### config.mk
export PLATFORM = ihp-sg13g2
export DESIGN_NAME = led_chaser_multi
export DESIGN_NICKNAME = d
export VERILOG_FILES = /design/src/rtl/led_chaser_multi.sv
export SDC_FILE = /design/constraint.sdc
export NUM_CORES = 1
export LEC_CHECK = 0
export BUFFER_PORTS_ARGS = -buffer_cell sg13g2_buf_4
export CORE_MARGIN = 17
export CORE_UTILIZATION = 30
export DETAILED_ROUTE_END_ITERATION = 10
export SLEW_MARGIN = 5
export SYNTH_ARGS = -nofsm -noshare
export SYNTH_HDL_FRONTEND = slang
export SYNTH_SLANG_ARGS = --single-unit
export TNS_END_PERCENT = 1
### constraint.sdc
create_clock -name clk -period 7.18 [get_ports clk]
set_clock_uncertainty 0.1 [all_clocks]
set_input_delay 1.436 -clock clk [delete_from_list [all_inputs] [get_ports clk]]
set_output_delay 1.436 -clock clk [all_outputs]
set_load 0.03 [all_outputs]
### src/rtl/led_chaser_multi.sv
`timescale 1ns/1ps
// -----------------------------------------------------------------------------
// led_chaser_multi
//   Multi-pattern LED chaser with an adjustable step period. It drives LED_NUM
//   LEDs with one of four patterns (rotate left, rotate right, bounce, bar fill)
//   and advances the pattern once every `period` clock cycles. The debounced
//   speed keys halve, double or restore the period. A pause level freezes the
//   pattern. A step strobe marks every pattern advance for other board logic.
//
// Ports
//   clk          in   1        system clock, rising edge
//   reset        in   1        asynchronous, active-high reset
//   key_faster   in   1        1-cycle pulse: halve the period (floor SPEED_MIN)
//   key_slower   in   1        1-cycle pulse: double the period (cap SPEED_MAX)
//   key_restore  in   1        1-cycle pulse: period := SPEED_DEF
//   mode         in   2        0 rot-left, 1 rot-right, 2 bounce, 3 bar fill
//   pause        in   1        level: freeze pattern and step counter
//   led          out  LED_NUM  LED drive, 1 = on (registered)
//   step_tick    out  1        1-cycle pulse on every pattern advance (registered)
// -----------------------------------------------------------------------------
module led_chaser_multi #(
  parameter int LED_NUM   = 8,
  parameter int CNT_W     = 30,
  parameter int SPEED_DEF = 20,
  parameter int SPEED_MIN = 2,
  parameter int SPEED_MAX = 2**28
) (
  input  logic               clk,
  input  logic               reset,
  input  logic               key_faster,
  input  logic               key_slower,
  input  logic               key_restore,
  input  logic [1:0]         mode,
  input  logic               pause,
  output logic [LED_NUM-1:0] led,
  output logic               step_tick
);

  localparam logic [1:0] S_IDLE  = 2'd0;
  localparam logic [1:0] S_RUN   = 2'd1;
  localparam logic [1:0] S_PAUSE = 2'd2;

  localparam logic [1:0] M_ROT_L  = 2'd0;
  localparam logic [1:0] M_ROT_R  = 2'd1;
  localparam logic [1:0] M_BOUNCE = 2'd2;
  localparam logic [1:0] M_BAR    = 2'd3;

  // Period arithmetic is one bit wider than the register so doubling cannot wrap.
  localparam logic [CNT_W:0] DEF_W = (CNT_W+1)'(SPEED_DEF);
  localparam logic [CNT_W:0] MIN_W = (CNT_W+1)'(SPEED_MIN);
  localparam logic [CNT_W:0] MAX_W = (CNT_W+1)'(SPEED_MAX);
  localparam logic [CNT_W:0] ONE_W = (CNT_W+1)'(1);

  logic [1:0]         state_q;
  logic [CNT_W-1:0]   period_q;
  logic [CNT_W-1:0]   cnt_q;
  logic [LED_NUM-1:0] led_q;
  logic               step_q;
  logic               dir_down_q;   // bounce direction: 0 = moving up, 1 = moving down
  logic [1:0]         mode_q;       // previous mode, for change detection

  logic               restart;
  logic               advance;
  logic [CNT_W:0]     period_w;
  logic [CNT_W:0]     half_w;
  logic [CNT_W:0]     dbl_w;
  logic [CNT_W:0]     period_nxt_w;
  logic [LED_NUM-1:0] led_init;
  logic [LED_NUM-1:0] led_adv;
  logic               dir_adv;

  assign led       = led_q;
  assign step_tick = step_q;

  // Any key or a new mode value aborts the current pattern and restarts it.
  assign restart = key_faster | key_slower | key_restore | (mode != mode_q);

  // Using >= rather than == lets a freshly shortened period take effect at once
  // even when the counter is already past the new terminal count.
  assign advance = (({1'b0, cnt_q} + ONE_W) >= {1'b0, period_q});

  // Period update: restore > faster > slower.
  // NOTE: every combinational output gets a default first so no path leaves
  // it unassigned; otherwise synthesis infers a latch.
  always_comb begin
    period_w     = {1'b0, period_q};
    half_w       = period_w >> 1;
    dbl_w        = period_w << 1;
    period_nxt_w = period_w;
    if (key_restore) begin
      period_nxt_w = DEF_W;
    end else if (key_faster) begin
      period_nxt_w = (half_w < MIN_W) ? MIN_W : half_w;
    end else if (key_slower) begin
      period_nxt_w = (dbl_w > MAX_W) ? MAX_W : dbl_w;
    end
  end

  // Initial pattern of the active mode.
  always_comb begin
    led_init = LED_NUM'(1);
    if (mode_q == M_ROT_R) begin
      led_init = {1'b1, {(LED_NUM-1){1'b0}}};
    end
  end

  // Next pattern value on an advance.
  always_comb begin
    led_adv = led_q;
    dir_adv = dir_down_q;
    case (mode_q)
      M_ROT_L: led_adv = {led_q[LED_NUM-2:0], led_q[LED_NUM-1]};
      M_ROT_R: led_adv = {led_q[0], led_q[LED_NUM-1:1]};
      M_BOUNCE: begin
        // Turn around on the end LED itself so neither end is shown twice.
        if (!dir_down_q) begin
          if (led_q[LED_NUM-1]) begin
            led_adv = led_q >> 1;
            dir_adv = 1'b1;
          end else begin
            led_adv = led_q << 1;
          end
        end else begin
          if (led_q[0]) begin
            led_adv = led_q << 1;
            dir_adv = 1'b0;
          end else begin
            led_adv = led_q >> 1;
          end
        end
      end
      M_BAR: led_adv = (&led_q) ? '0 : {led_q[LED_NUM-2:0], 1'b1};
      default: led_adv = led_q;
    endcase
  end

  // NOTE: sequential state uses non-blocking assignments so every register
  // samples the pre-edge values regardless of statement order.
  always_ff @(posedge clk or posedge reset) begin
    if (reset) begin
      state_q    <= S_IDLE;
      period_q   <= DEF_W[CNT_W-1:0];
      cnt_q      <= '0;
      led_q      <= '0;
      step_q     <= 1'b0;
      dir_down_q <= 1'b0;
      mode_q     <= M_ROT_L;
    end else begin
      mode_q   <= mode;
      period_q <= period_nxt_w[CNT_W-1:0];
      step_q   <= 1'b0;
      if (restart) begin
        state_q    <= S_IDLE;
        led_q      <= '0;
        cnt_q      <= '0;
        dir_down_q <= 1'b0;
      end else begin
        case (state_q)
          S_IDLE: begin
            led_q      <= led_init;
            cnt_q      <= '0;
            dir_down_q <= 1'b0;
            state_q    <= pause ? S_PAUSE : S_RUN;
          end
          S_RUN, S_PAUSE: begin
            // Pause is checked before the compare, so a step never fires while
            // paused; on release counting continues from the held count.
            if (pause) begin
              state_q <= S_PAUSE;
            end else begin
              state_q <= S_RUN;
              if (advance) begin
                cnt_q      <= '0;
                led_q      <= led_adv;
                dir_down_q <= dir_adv;
                step_q     <= 1'b1;
              end else begin
                cnt_q <= cnt_q + CNT_W'(1);
              end
            end
          end
          default: state_q <= S_IDLE;
        endcase
      end
    end
  end

endmodule
==> impl_metrics.csv, run 1 <==
group,metric,value,unit
status,run_status,"finished, violations left",
status,violations,"fanout limit",
placed_design,hpwl,14100,um
pwr,power.density,101,nW/um2
floorplan,taps,0,
clocking,numClockSinks,73,
synth,synthesis.area,9840,um2
pwr,ir_drop,0.00367,V
timing,finalCriticalPeriod,3.30,ns
synth,ys_seq_area_share,36.4,%
layout,layout-drive-gt1-share,5.81,%
floorplan,initial_core_util,30.7,%
critical_path,cp-end-kind,"flip-flop",
synth,synth_ff_type,"dfrbpq_1",
floorplan,row_count,47,
drt,metal2Wirelength,9920,um
drt,wire_per_inst,25.0,um
placed_design,gp_congestion,0.445,
critical_path,cp_max_fo,8,
clocking,insertion_delay,0.30,ns
critical_path,regToRegStartpoint,"cnt_q[3]",
floorplan,die_y,215,um
placed_design,port_buffers,16,
clocking,cts.path.max_buffers,2,
synth,yosys_register_bits,73,
global_route,grt_pass1_vias,5013,
synth,ys.warnings.count,1,
timing,setup_viol,0,
drt,top_layer,"Metal5",
critical_path,reg2reg_to,"cnt_q[17]",
timing,tightest_slew,0.513,ns
layout,layout.nets,760,
drt,wl_metal4,565,um
timing,final_hold_viol_count,0,
synth,syn_nets,742,
drt,ant_nets,0,
synth,synthTopCellsByArea,"dfrbpq_1, o21ai_1, nand2_1, buf_1, a22oi_1",
drt,first_iter_violations,341,
timing,min_period_over_period,46.0,%
drt,num_vias,5170,
floorplan,core_region_area,32100,um2
placed_design,placed_cells,733,
timing,drv_fanout,1,
clocking,post-cts-setup-buffers,0,
global_route,grt_pass1_wl,30700,um
timing,slew_headroom,79.5,%
layout,nFillCells,2138,
drt,drt_wl_total,18900,um
floorplan,die_x,215,um
clocking,numCtsBuffers,17,
clocking,clk_pin_slew,0.03,ns
global_route,gr-usage-all-layers,5.60,%
drt,route.detailed.drc,0,
clocking,cts.htree.levels,4,
synth,yosys.area.top_type,"dfrbpq_1",
critical_path,reg2reg_setup_slack,3.88,ns
critical_path,cp.arrival,3.38,ns
synth,ys_types,35,
layout,n_antenna_cell,0,
global_route,grt_max_degree,17,
critical_path,r2r_cells,14,
timing,setup_tns,0,ns
layout,postLayoutCoreUtil,33.0,%
critical_path,cp-startpoint,"cnt_q[3]",
pwr,p_total,1.07,mW
critical_path,cp-endpoint,"cnt_q[17]",
critical_path,start_kind,"flip-flop",
drt,metal3_length,8400,um
floorplan,ioPinCount,17,
timing,rsz0062_at_grt,"false",
critical_path,worstPathRequired,7.26,ns
synth,synthCells,734,
layout,final_cells,757,
clocking,postCtsHoldBufs,0,
timing,drv_slew,0,
clocking,cts_tree,"done",
job,drv_cap,0,
timing,fmax,0.303,GHz
global_route,antenna_found_initial,0,
pwr,p_leak,1390,nW
critical_path,path_class,"flip-flop to flip-flop",
synth,syn_avg_cell_area,13.4,um2
synth,synthDominantCellAreaShare,36.4,%
drt,vias_per_cell,6.83,
clocking,cts_resized,0,
floorplan,die-area,46300,um2
clocking,root_buffer,"buf_8",
drt,drt_pass1_iterations,5,
global_route,grt_overflow_total,0,
worst_hold_path,hp-class,"flip-flop to flip-flop",
layout,syn2layout_area_growth,7.58,%
[layer usage]
layer | up-vias | GRT usage, %
Metal4 | 4 | 0
Metal5 | - | 0.0457
Metal1 | 2654 | -
Metal2 | 2367 | 13.9
Metal3 | 145 | 8.92
[worst min path at each step]
stage,from,to,slack (ns),cells past startpoint
2_1_floorplan,cnt_q[29],cnt_q[29],0.16,1
3_3_place_gp,cnt_q[29],cnt_q[29],0.18,1
3_5_place_dp,cnt_q[29],cnt_q[29],0.18,1
4_1_cts,cnt_q[29],cnt_q[29],0.19,1
5_1_grt,cnt_q[29],cnt_q[29],0.20,1
6_report,cnt_q[29],cnt_q[29],0.19,1
[worst max-delay path, cell delays in order (launching register included)]
cell      delay (ns)
dfrbpq_1        0.25
nand4_1         0.41
nor4_2          0.31
buf_1           0.24
nand2_1         0.14
xnor2_1         0.15
a221oi_1        0.22
nor2_1          0.07
nor4_1          0.14
nand3_1         0.26
a21oi_2         0.23
buf_1           0.27
buf_1           0.24
o21ai_1         0.09
nand2_1         0.05
[sequential cells by signal, indices dropped and copies added (netlist names)]
register and flops:
mode_q 2, period_q 29, cnt_q 30, state_q 2, led 8, step_tick 1
dir_down_q 1
[area by class of cell]
| type | count | area [um2] | share of cell area (%) |
|---|---|---|---|
| Timing Repair Buffer | 77 | 675 | 6.38 |
| Inverter | 42 | 229 | 2.16 |
| Multi-Input combinational cell | 541 | 5320 | 50.2 |
| Clock buffer | 17 | 749 | 7.08 |
| Clock inverter | 7 | 38.1 | 0.360 |
| Sequential cell | 73 | 3580 | 33.8 |
[layout by cell type (no fill, tap or decap), types with 16 or more instances in the layout]
cell type  instances
nand2_1           99
nor3_1            33
o21ai_1           96
buf_4             16
a22oi_1           39
nor4_1            16
a21oi_1           28
nand3_1           21
nand4_1           17
dfrbpq_1          73
nor2_1            43
and2_1            24
buf_16            16
inv_1             49
buf_1             61
nor2b_1           17
[Yosys cell counts, types with 6 or more instances]
library cell	n
nand2_1	99
o21ai_1	96
dfrbpq_1	73
buf_1	59
nor2_1	43
inv_1	42
a22oi_1	39
nor3_1	33
a21oi_1	28
and2_1	24
nand3_1	21
nand4_1	17
nor2b_1	17
nor4_1	16
mux2_1	15
a21o_1	14
a221oi_1	14
xnor2_1	13
nand2b_1	12
buf_4	8
or2_1	7
buf_2	6
nor4_2	6
[report_power, final]
group          internal, mW  total [mW]  switching, mW
registers             0.554       0.558        0.00407
logic                0.0124      0.0347         0.0222
clock network         0.336       0.479          0.142
total                 0.903        1.07          0.168
[through the flow]
| step | hold WS [ns] | setup slack (ns) | cell area, um2 |
|---|---|---|---|
| after floorplan | 0.165 | 4.17 | 9840 |
| after global placement | 0.179 | 3.87 | 9800 |
| after CTS | 0.192 | 3.91 | 10600 |
| final | 0.186 | 3.88 | 10600 |
| after detailed placement | 0.182 | 3.79 | 9800 |
| after global routing | 0.202 | 3.61 | 10600 |
[cells by family after synthesis]
logic type | Yosys count | share of synthesized area [%]
simple gates | 317 | 29.0
compound gates | 192 | 19.8
buf+inv | 120 | 9.61
flops | 73 | 36.4
xor+xnor | 17 | 2.51
mux | 15 | 2.77
Power figures use the tool's default switching activity.
==> run 2, diff against run 1 <==
Clock period 7.18 ns to 3.1 ns, I/O delays scaled along.
==> run 2 against run 1 <==
The run still ends with fanout limit unresolved. Global-route usage grew 0.11 points. Register-to-register slack lost 3.5 ns. Fmax increased by 21%. Wire length rose by 0.98%. Critical path type unchanged. Setup slack worse by 3.5 ns. Combinational power rose by 140%. Sequential power rose by 130%.
==> impl_metrics.csv, run 2 (synthesis gave the netlist of run 1 again) <==
group,metric,value,unit
pwr,ir_drop,0.00402,V
timing,drv_fanout,1,
clocking,numCtsBuffers,17,
drt,vias_per_cell,6.75,
layout,layout.nets,771,
placed_design,port_buffers,16,
clocking,insertion_delay,0.30,ns
layout,nFillCells,2130,
layout,layout_commonest_cell,"nand2_1",
clocking,cts.htree.levels,4,
floorplan,die_x,215,um
layout,syn2layout_area_growth,8.48,%
clocking,postCtsHoldBufs,0,
clocking,clk_pin_slew,0.03,ns
floorplan,die_y,215,um
timing,final_hold_viol_count,0,
worst_hold_path,hold_start,"cnt_q[29]",
layout,layout-drive-gt1-share,6.38,%
critical_path,regToRegStartpoint,"cnt_q[12]",
worst_hold_path,hp-class,"flip-flop to flip-flop",
clocking,numClockSinks,73,
critical_path,path_class,"flip-flop to flip-flop",
floorplan,row_count,47,
global_route,grt_pass1_vias,5060,
pwr,p_leak,1380,nW
drt,wire_per_inst,24.9,um
drt,first_iter_violations,411,
timing,setup_viol,0,
timing,slew_headroom,84.0,%
floorplan,taps,0,
critical_path,start_kind,"flip-flop",
layout,largest_register_ffs,30,
critical_path,worstPathRequired,3.18,ns
layout,layout_common_cells,"nand2_1, o21ai_1, dfrbpq_1",
timing,rsz0062_at_grt,"false",
floorplan,core_region_area,32100,um2
status,run_status,"finished, violations left",
timing,drv_slew,0,
timing,setup_tns,0,ns
placed_design,hpwl,14700,um
placed_design,gp_congestion,0.448,
drt,route.detailed.drc,0,
timing,tightest_slew,0.402,ns
floorplan,initial_core_util,30.7,%
global_route,grt_pass1_wl,31200,um
drt,drt_pass1_iterations,4,
critical_path,cp.arrival,2.81,ns
clocking,root_buffer,"buf_8",
drt,num_vias,5184,
global_route,gr-usage-all-layers,5.70,%
status,violations,"fanout limit",
job,drv_cap,0,
layout,n_antenna_cell,0,
timing,finalCriticalPeriod,2.73,ns
drt,drt_wl_total,19100,um
global_route,grt_max_degree,17,
pwr,power.density,233,nW/um2
timing,min_period_over_period,88.0,%
floorplan,ioPinCount,17,
clocking,cts_tree,"done",
critical_path,cp-end-kind,"flip-flop",
floorplan,die-area,46300,um2
critical_path,cp-startpoint,"cnt_q[12]",
drt,ant_nets,0,
timing,fmax,0.366,GHz
global_route,grt_overflow_total,0,
global_route,antenna_found_initial,0,
clocking,cts.path.max_buffers,2,
layout,top_register,"cnt_q",
layout,postLayoutCoreUtil,33.3,%
critical_path,cp_max_fo,8,
==> run 2: cell types whose count changed in the layout (fill, tap and decap cells not counted), sizes merged <==
| cell | delta |
|---|---|
| buf | +11 |
==> run 2: final timing paths <==
kind | slack (ns) | cells past startpoint | endpoint
max in group asynchronous | 1.62 | 5 | cnt_q[11]
min in group asynchronous | 0.50 | 2 | state_q[1]
hold / removal | 0.20 | 1 | cnt_q[29]
hold reg to reg | 0.20 | 1 | cnt_q[29]
setup / recovery | 0.37 | 13 | cnt_q[7]
setup reg to reg | 0.37 | 13 | cnt_q[7]
==> run 2: layout make-up <==
cell class | count | area (um2) | share of cell area [%]
Clock buffer | 17 | 749 | 7.02
Clock inverter | 7 | 38.1 | 0.357
Inverter | 42 | 229 | 2.14
Timing Repair Buffer | 88 | 764 | 7.16
Multi-Input combinational cell | 541 | 5320 | 49.8
Sequential cell | 73 | 3580 | 33.5
==> run 2: what timing repair did <==
action / 4_1_cts / 5_1_grt
resized for setup: 0 / 0
setup buffers: 0 / 2
setup endpoints to repair: 0 / 8
hold endpoints to repair: 0 / 0
==> run 2: per-stage QoR <==
stage / area, um2 / setup slack (ns) / hold slack (ns) / instances / power [mW]
after floorplan: 9840 / 0.752 / 0.165 / 734 / 1.36
after global placement: 9870 / 0.385 / 0.199 / 742 / 1.39
after detailed placement: 9870 / 0.309 / 0.203 / 742 / 1.39
after CTS: 10700 / 0.276 / 0.210 / 766 / 2.50
after global routing: 10700 / 0.0756 / 0.234 / 768 / 2.56
final: 10700 / 0.371 / 0.203 / 768 / 2.49
==> run 2: routing by layer <==
layer | vias up | wire length, um | GRT usage [%]
Metal5 | - | 23 | 0
Metal1 | 2669 | - | -
Metal4 | 2 | 510 | 0
Metal3 | 95 | 8630 | 9.21
Metal2 | 2418 | 9960 | 14.1
==> run 2: report_power, final <==
group / total [mW] / switching [mW] / internal [mW]
logic: 0.0818 / 0.0524 / 0.0294
registers: 1.29 / 0.00911 / 1.28
clock network: 1.11 / 0.334 / 0.778
total: 2.49 / 0.395 / 2.09
==> run 2: critical path, stage by stage (launching register included) <==
cell,delay [ns]
dfrbpq_1,0.26
nand4_1,0.29
or4_1,0.37
o21ai_1,0.20
and3_2,0.21
or3_1,0.09
a21oi_1,0.06
nor4_1,0.16
nand3_1,0.15
a21oi_2,0.16
buf_1,0.21
buf_1,0.23
o21ai_1,0.08
nand2_1,0.05
==> run 3, diff against run 2 <==
--- a/config.mk
+++ b/config.mk
@@ -8,6 +8,7 @@
 export BUFFER_PORTS_ARGS = -buffer_cell sg13g2_buf_4
 export CORE_MARGIN = 17
-export CORE_UTILIZATION = 30
+export CORE_UTILIZATION = 63
 export DETAILED_ROUTE_END_ITERATION = 10
+export PLACE_DENSITY = 0.82
 export SLEW_MARGIN = 5
 export SYNTH_ARGS = -nofsm -noshare
==> constraint.sdc (replaced) <==
create_clock -name clk -period 3.1 [get_ports clk]
set_clock_uncertainty 0.1 [all_clocks]
set_input_delay 0.31 -clock clk [delete_from_list [all_inputs] [get_ports clk]]
set_output_delay 0.31 -clock clk [all_outputs]
set_load 0.03 [all_outputs]
==> run 3 against run 2 <==
The flow still finishes with violations (fanout limit). Count of clock-buffer cells in the layout is the same. Die area shrank 45%. Core utilization grew 36 points. Via count grew 7.8%. Critical path depth grew 3. Sequential power is essentially flat. Sequential share of layout area grew 0.86 points. Global-route usage grew 4.8 points. Register-to-register slack lost 0.15 ns. Non-clock buffer count grew 6. First-iteration DRC count grew 36%. Hold slack lost 0.12 ns. Largest power group unchanged.
==> impl_metrics.csv, run 3 (synthesis gave the netlist of run 1 again) <==
group,metric,value,unit
layout,largest_register_ffs,30,
drt,route.detailed.drc,0,
floorplan,core_region_area,15000,um2
timing,final_hold_viol_count,0,
clocking,cts.htree.levels,4,
pwr,power.density,196,nW/um2
critical_path,path_cells,"nand4_1 -> buf_2 -> buf_1 -> or4_2 -> buf_1 -> nor4_2 -> nor2_1 -> a21o_1 -> a21o_1 -> a21oi_1 -> nor2_2 -> a21oi_2 -> buf_1 -> buf_2 -> nand2b_2 -> o21ai_1",
timing,hold-worst-slack,0.0832,ns
timing,drv_fanout,1,
floorplan,initial_core_util,65.4,%
drt,wire_per_inst,25.2,um
critical_path,regToRegStartpoint,"cnt_q[3]",
layout,final_cells,774,
floorplan,row_count,32,
placed_design,gp_congestion,0.503,
status,run_status,"finished, violations left",
drt,metal2Wirelength,9840,um
critical_path,r2r_cells,16,
timing,rsz0062_at_grt,"false",
clocking,numCtsBuffers,17,
global_route,grt_overflow_total,0,
pwr,switchingPower,332,uW
timing,drv_slew,0,
critical_path,cp_common_cell,"buf_1",
floorplan,die-area,25300,um2
clocking,root_buffer,"buf_4",
drt,drt_pass1_iterations,5,
status,violations,"fanout limit",
layout,top_register,"cnt_q",
timing,min_period_over_period,92.8,%
timing,setup_viol,0,
placed_design,placed_cells,736,
drt,first_iter_violations,557,
floorplan,die_y,159,um
global_route,grt_max_degree,17,
pwr,netSwitchingFraction,16.3,%
placed_design,hpwl,14800,um
critical_path,cp.arrival,2.98,ns
critical_path,critPathTopFamily,"simple AND/OR/NAND/NOR gates",
critical_path,cp-end-kind,"flip-flop",
timing,tightest_slew,0.348,ns
clocking,numClockSinks,73,
critical_path,path_class,"flip-flop to flip-flop",
critical_path,reg2reg_to,"cnt_q[18]",
pwr,ir_drop,0.00238,V
layout,layout_common_cells,"nand2_1, o21ai_1, dfrbpq_1",
pwr,p_leak,340,nW
pwr,power_frac_comb,4.2,%
global_route,gr-usage-all-layers,10.5,%
clocking,clk_pin_slew,0.03,ns
timing,setup_tns,0,ns
critical_path,crit_buf_inv,5,
layout,n_antenna_cell,0,
global_route,grt_pass1_wl,31700,um
layout,layout-drive-gt1-share,6.33,%
layout,layout_commonest_cell,"nand2_1",
worst_hold_path,hp-class,"primary input to flip-flop",
floorplan,ioPinCount,17,
worst_hold_path,whs_path_depth,3,
pwr,seqPwrFrac,63.2,%
pwr,clkPwrFrac,32.6,%
critical_path,cp_max_fo,8,
drt,num_vias,5589,
job,drv_cap,0,
drt,metal3_length,7910,um
timing,fmax,0.348,GHz
clocking,cts.path.max_buffers,2,
critical_path,reg2reg_setup_slack,0.22,ns
timing,slew_headroom,86.1,%
clocking,cts_tree,"done",
drt,drt_wl_total,19500,um
critical_path,cpPeakStageDelay,0.31,ns
worst_hold_path,holdPathEnd,"period_q[28]",
drt,ant_nets,0,
critical_path,cp.depth,16,
timing,finalCriticalPeriod,2.88,ns
layout,layout.nets,777,
placed_design,port_buffers,16,
global_route,grt_pass1_vias,5174,
clocking,insertion_delay,0.34,ns
global_route,antenna_found_initial,0,
worst_hold_path,hold_start,"key_slower",
drt,vias_per_cell,7.22,
drt,wl_metal4,1720,um
floorplan,taps,0,
pwr,p_int,1.71,mW
floorplan,die_x,159,um
critical_path,slowest_stage,"or4_2",
layout,syn2layout_area_growth,5.77,%
critical_path,start_kind,"flip-flop",
critical_path,worstPathRequired,3.20,ns
## run 3: cell types whose count changed in the layout (fill, tap and decap cells not counted)
cell | previous run | this run
buf_1 | 67 | 70
buf_4 | 16 | 19
buf_2 | 5 | 2
or4_1 | 5 | 4
or4_2 | 0 | 1
dlygate4sd3_1 | 0 | 4
buf_8 | 1 | 16
buf_16 | 16 | 0
## run 3: layer usage
layer	GRT usage (%)	vias to the layer above	share of wire, %
Metal1	-	2692	-
Metal3	14.8	335	41
Metal4	0.678	8	8.8
Metal2	28.0	2554	50
Metal5	0	-	0.29
## run 3: power by group through the flow
stage	registers (mW)	clock network [mW]	logic (mW)
after floorplan	1.30	0	0.0574
after global placement	1.30	0	0.0782
after detailed placement	1.30	0	0.0807
after CTS	1.29	0.675	0.0834
after global routing	1.29	0.714	0.0938
final	1.29	0.665	0.0852
## run 3: worst max path at each step
stage	from	to	slack (ns)
after global routing	cnt_q[6]	cnt_q[18]	0.008
after CTS	cnt_q[2]	cnt_q[18]	0.14
final	cnt_q[3]	cnt_q[18]	0.22
after floorplan	cnt_q[3]	led[0]	0.75
after detailed placement	cnt_q[2]	cnt_q[18]	0.17
after global placement	cnt_q[3]	cnt_q[5]	0.31
## run 3: what timing repair did
action	in CTS	in global routing
resized for setup	0	2
setup endpoints to repair	0	17
endpoints found under the hold margin	3	1
setup buffers	0	10
hold buffers	3	1
## run 3: area by class of cell
class	instances	area, um2
clock buffers	17	392
clock inverters	7	38.1
fillers	752	4630
inverters	42	229
multi-input cells	541	5320
flip-flops and latches	73	3580
repair buffers	94	853
## run 3: worst min-delay path, delay by kind of cell
| family | cells | cell delay (ns) |
|---|---|---|
| AO/OA/AOI/OAI | 1 | 0.08 |
| AND/OR/NAND/NOR | 1 | 0.04 |
| buffers and inverters | 1 | 0.06 |
## run 3: metrics by stage
step	utilization, %	area [um2]	setup slack [ns]	power [mW]
2_1_floorplan	-	9840	0.752	1.36
3_3_place_gp	65.3	9820	0.309	1.38
3_5_place_dp	65.3	9820	0.168	1.38
4_1_cts	68.5	10300	0.145	2.05
5_1_grt	69.2	10400	0.00795	2.10
6_report	69.2	10400	0.224	2.04
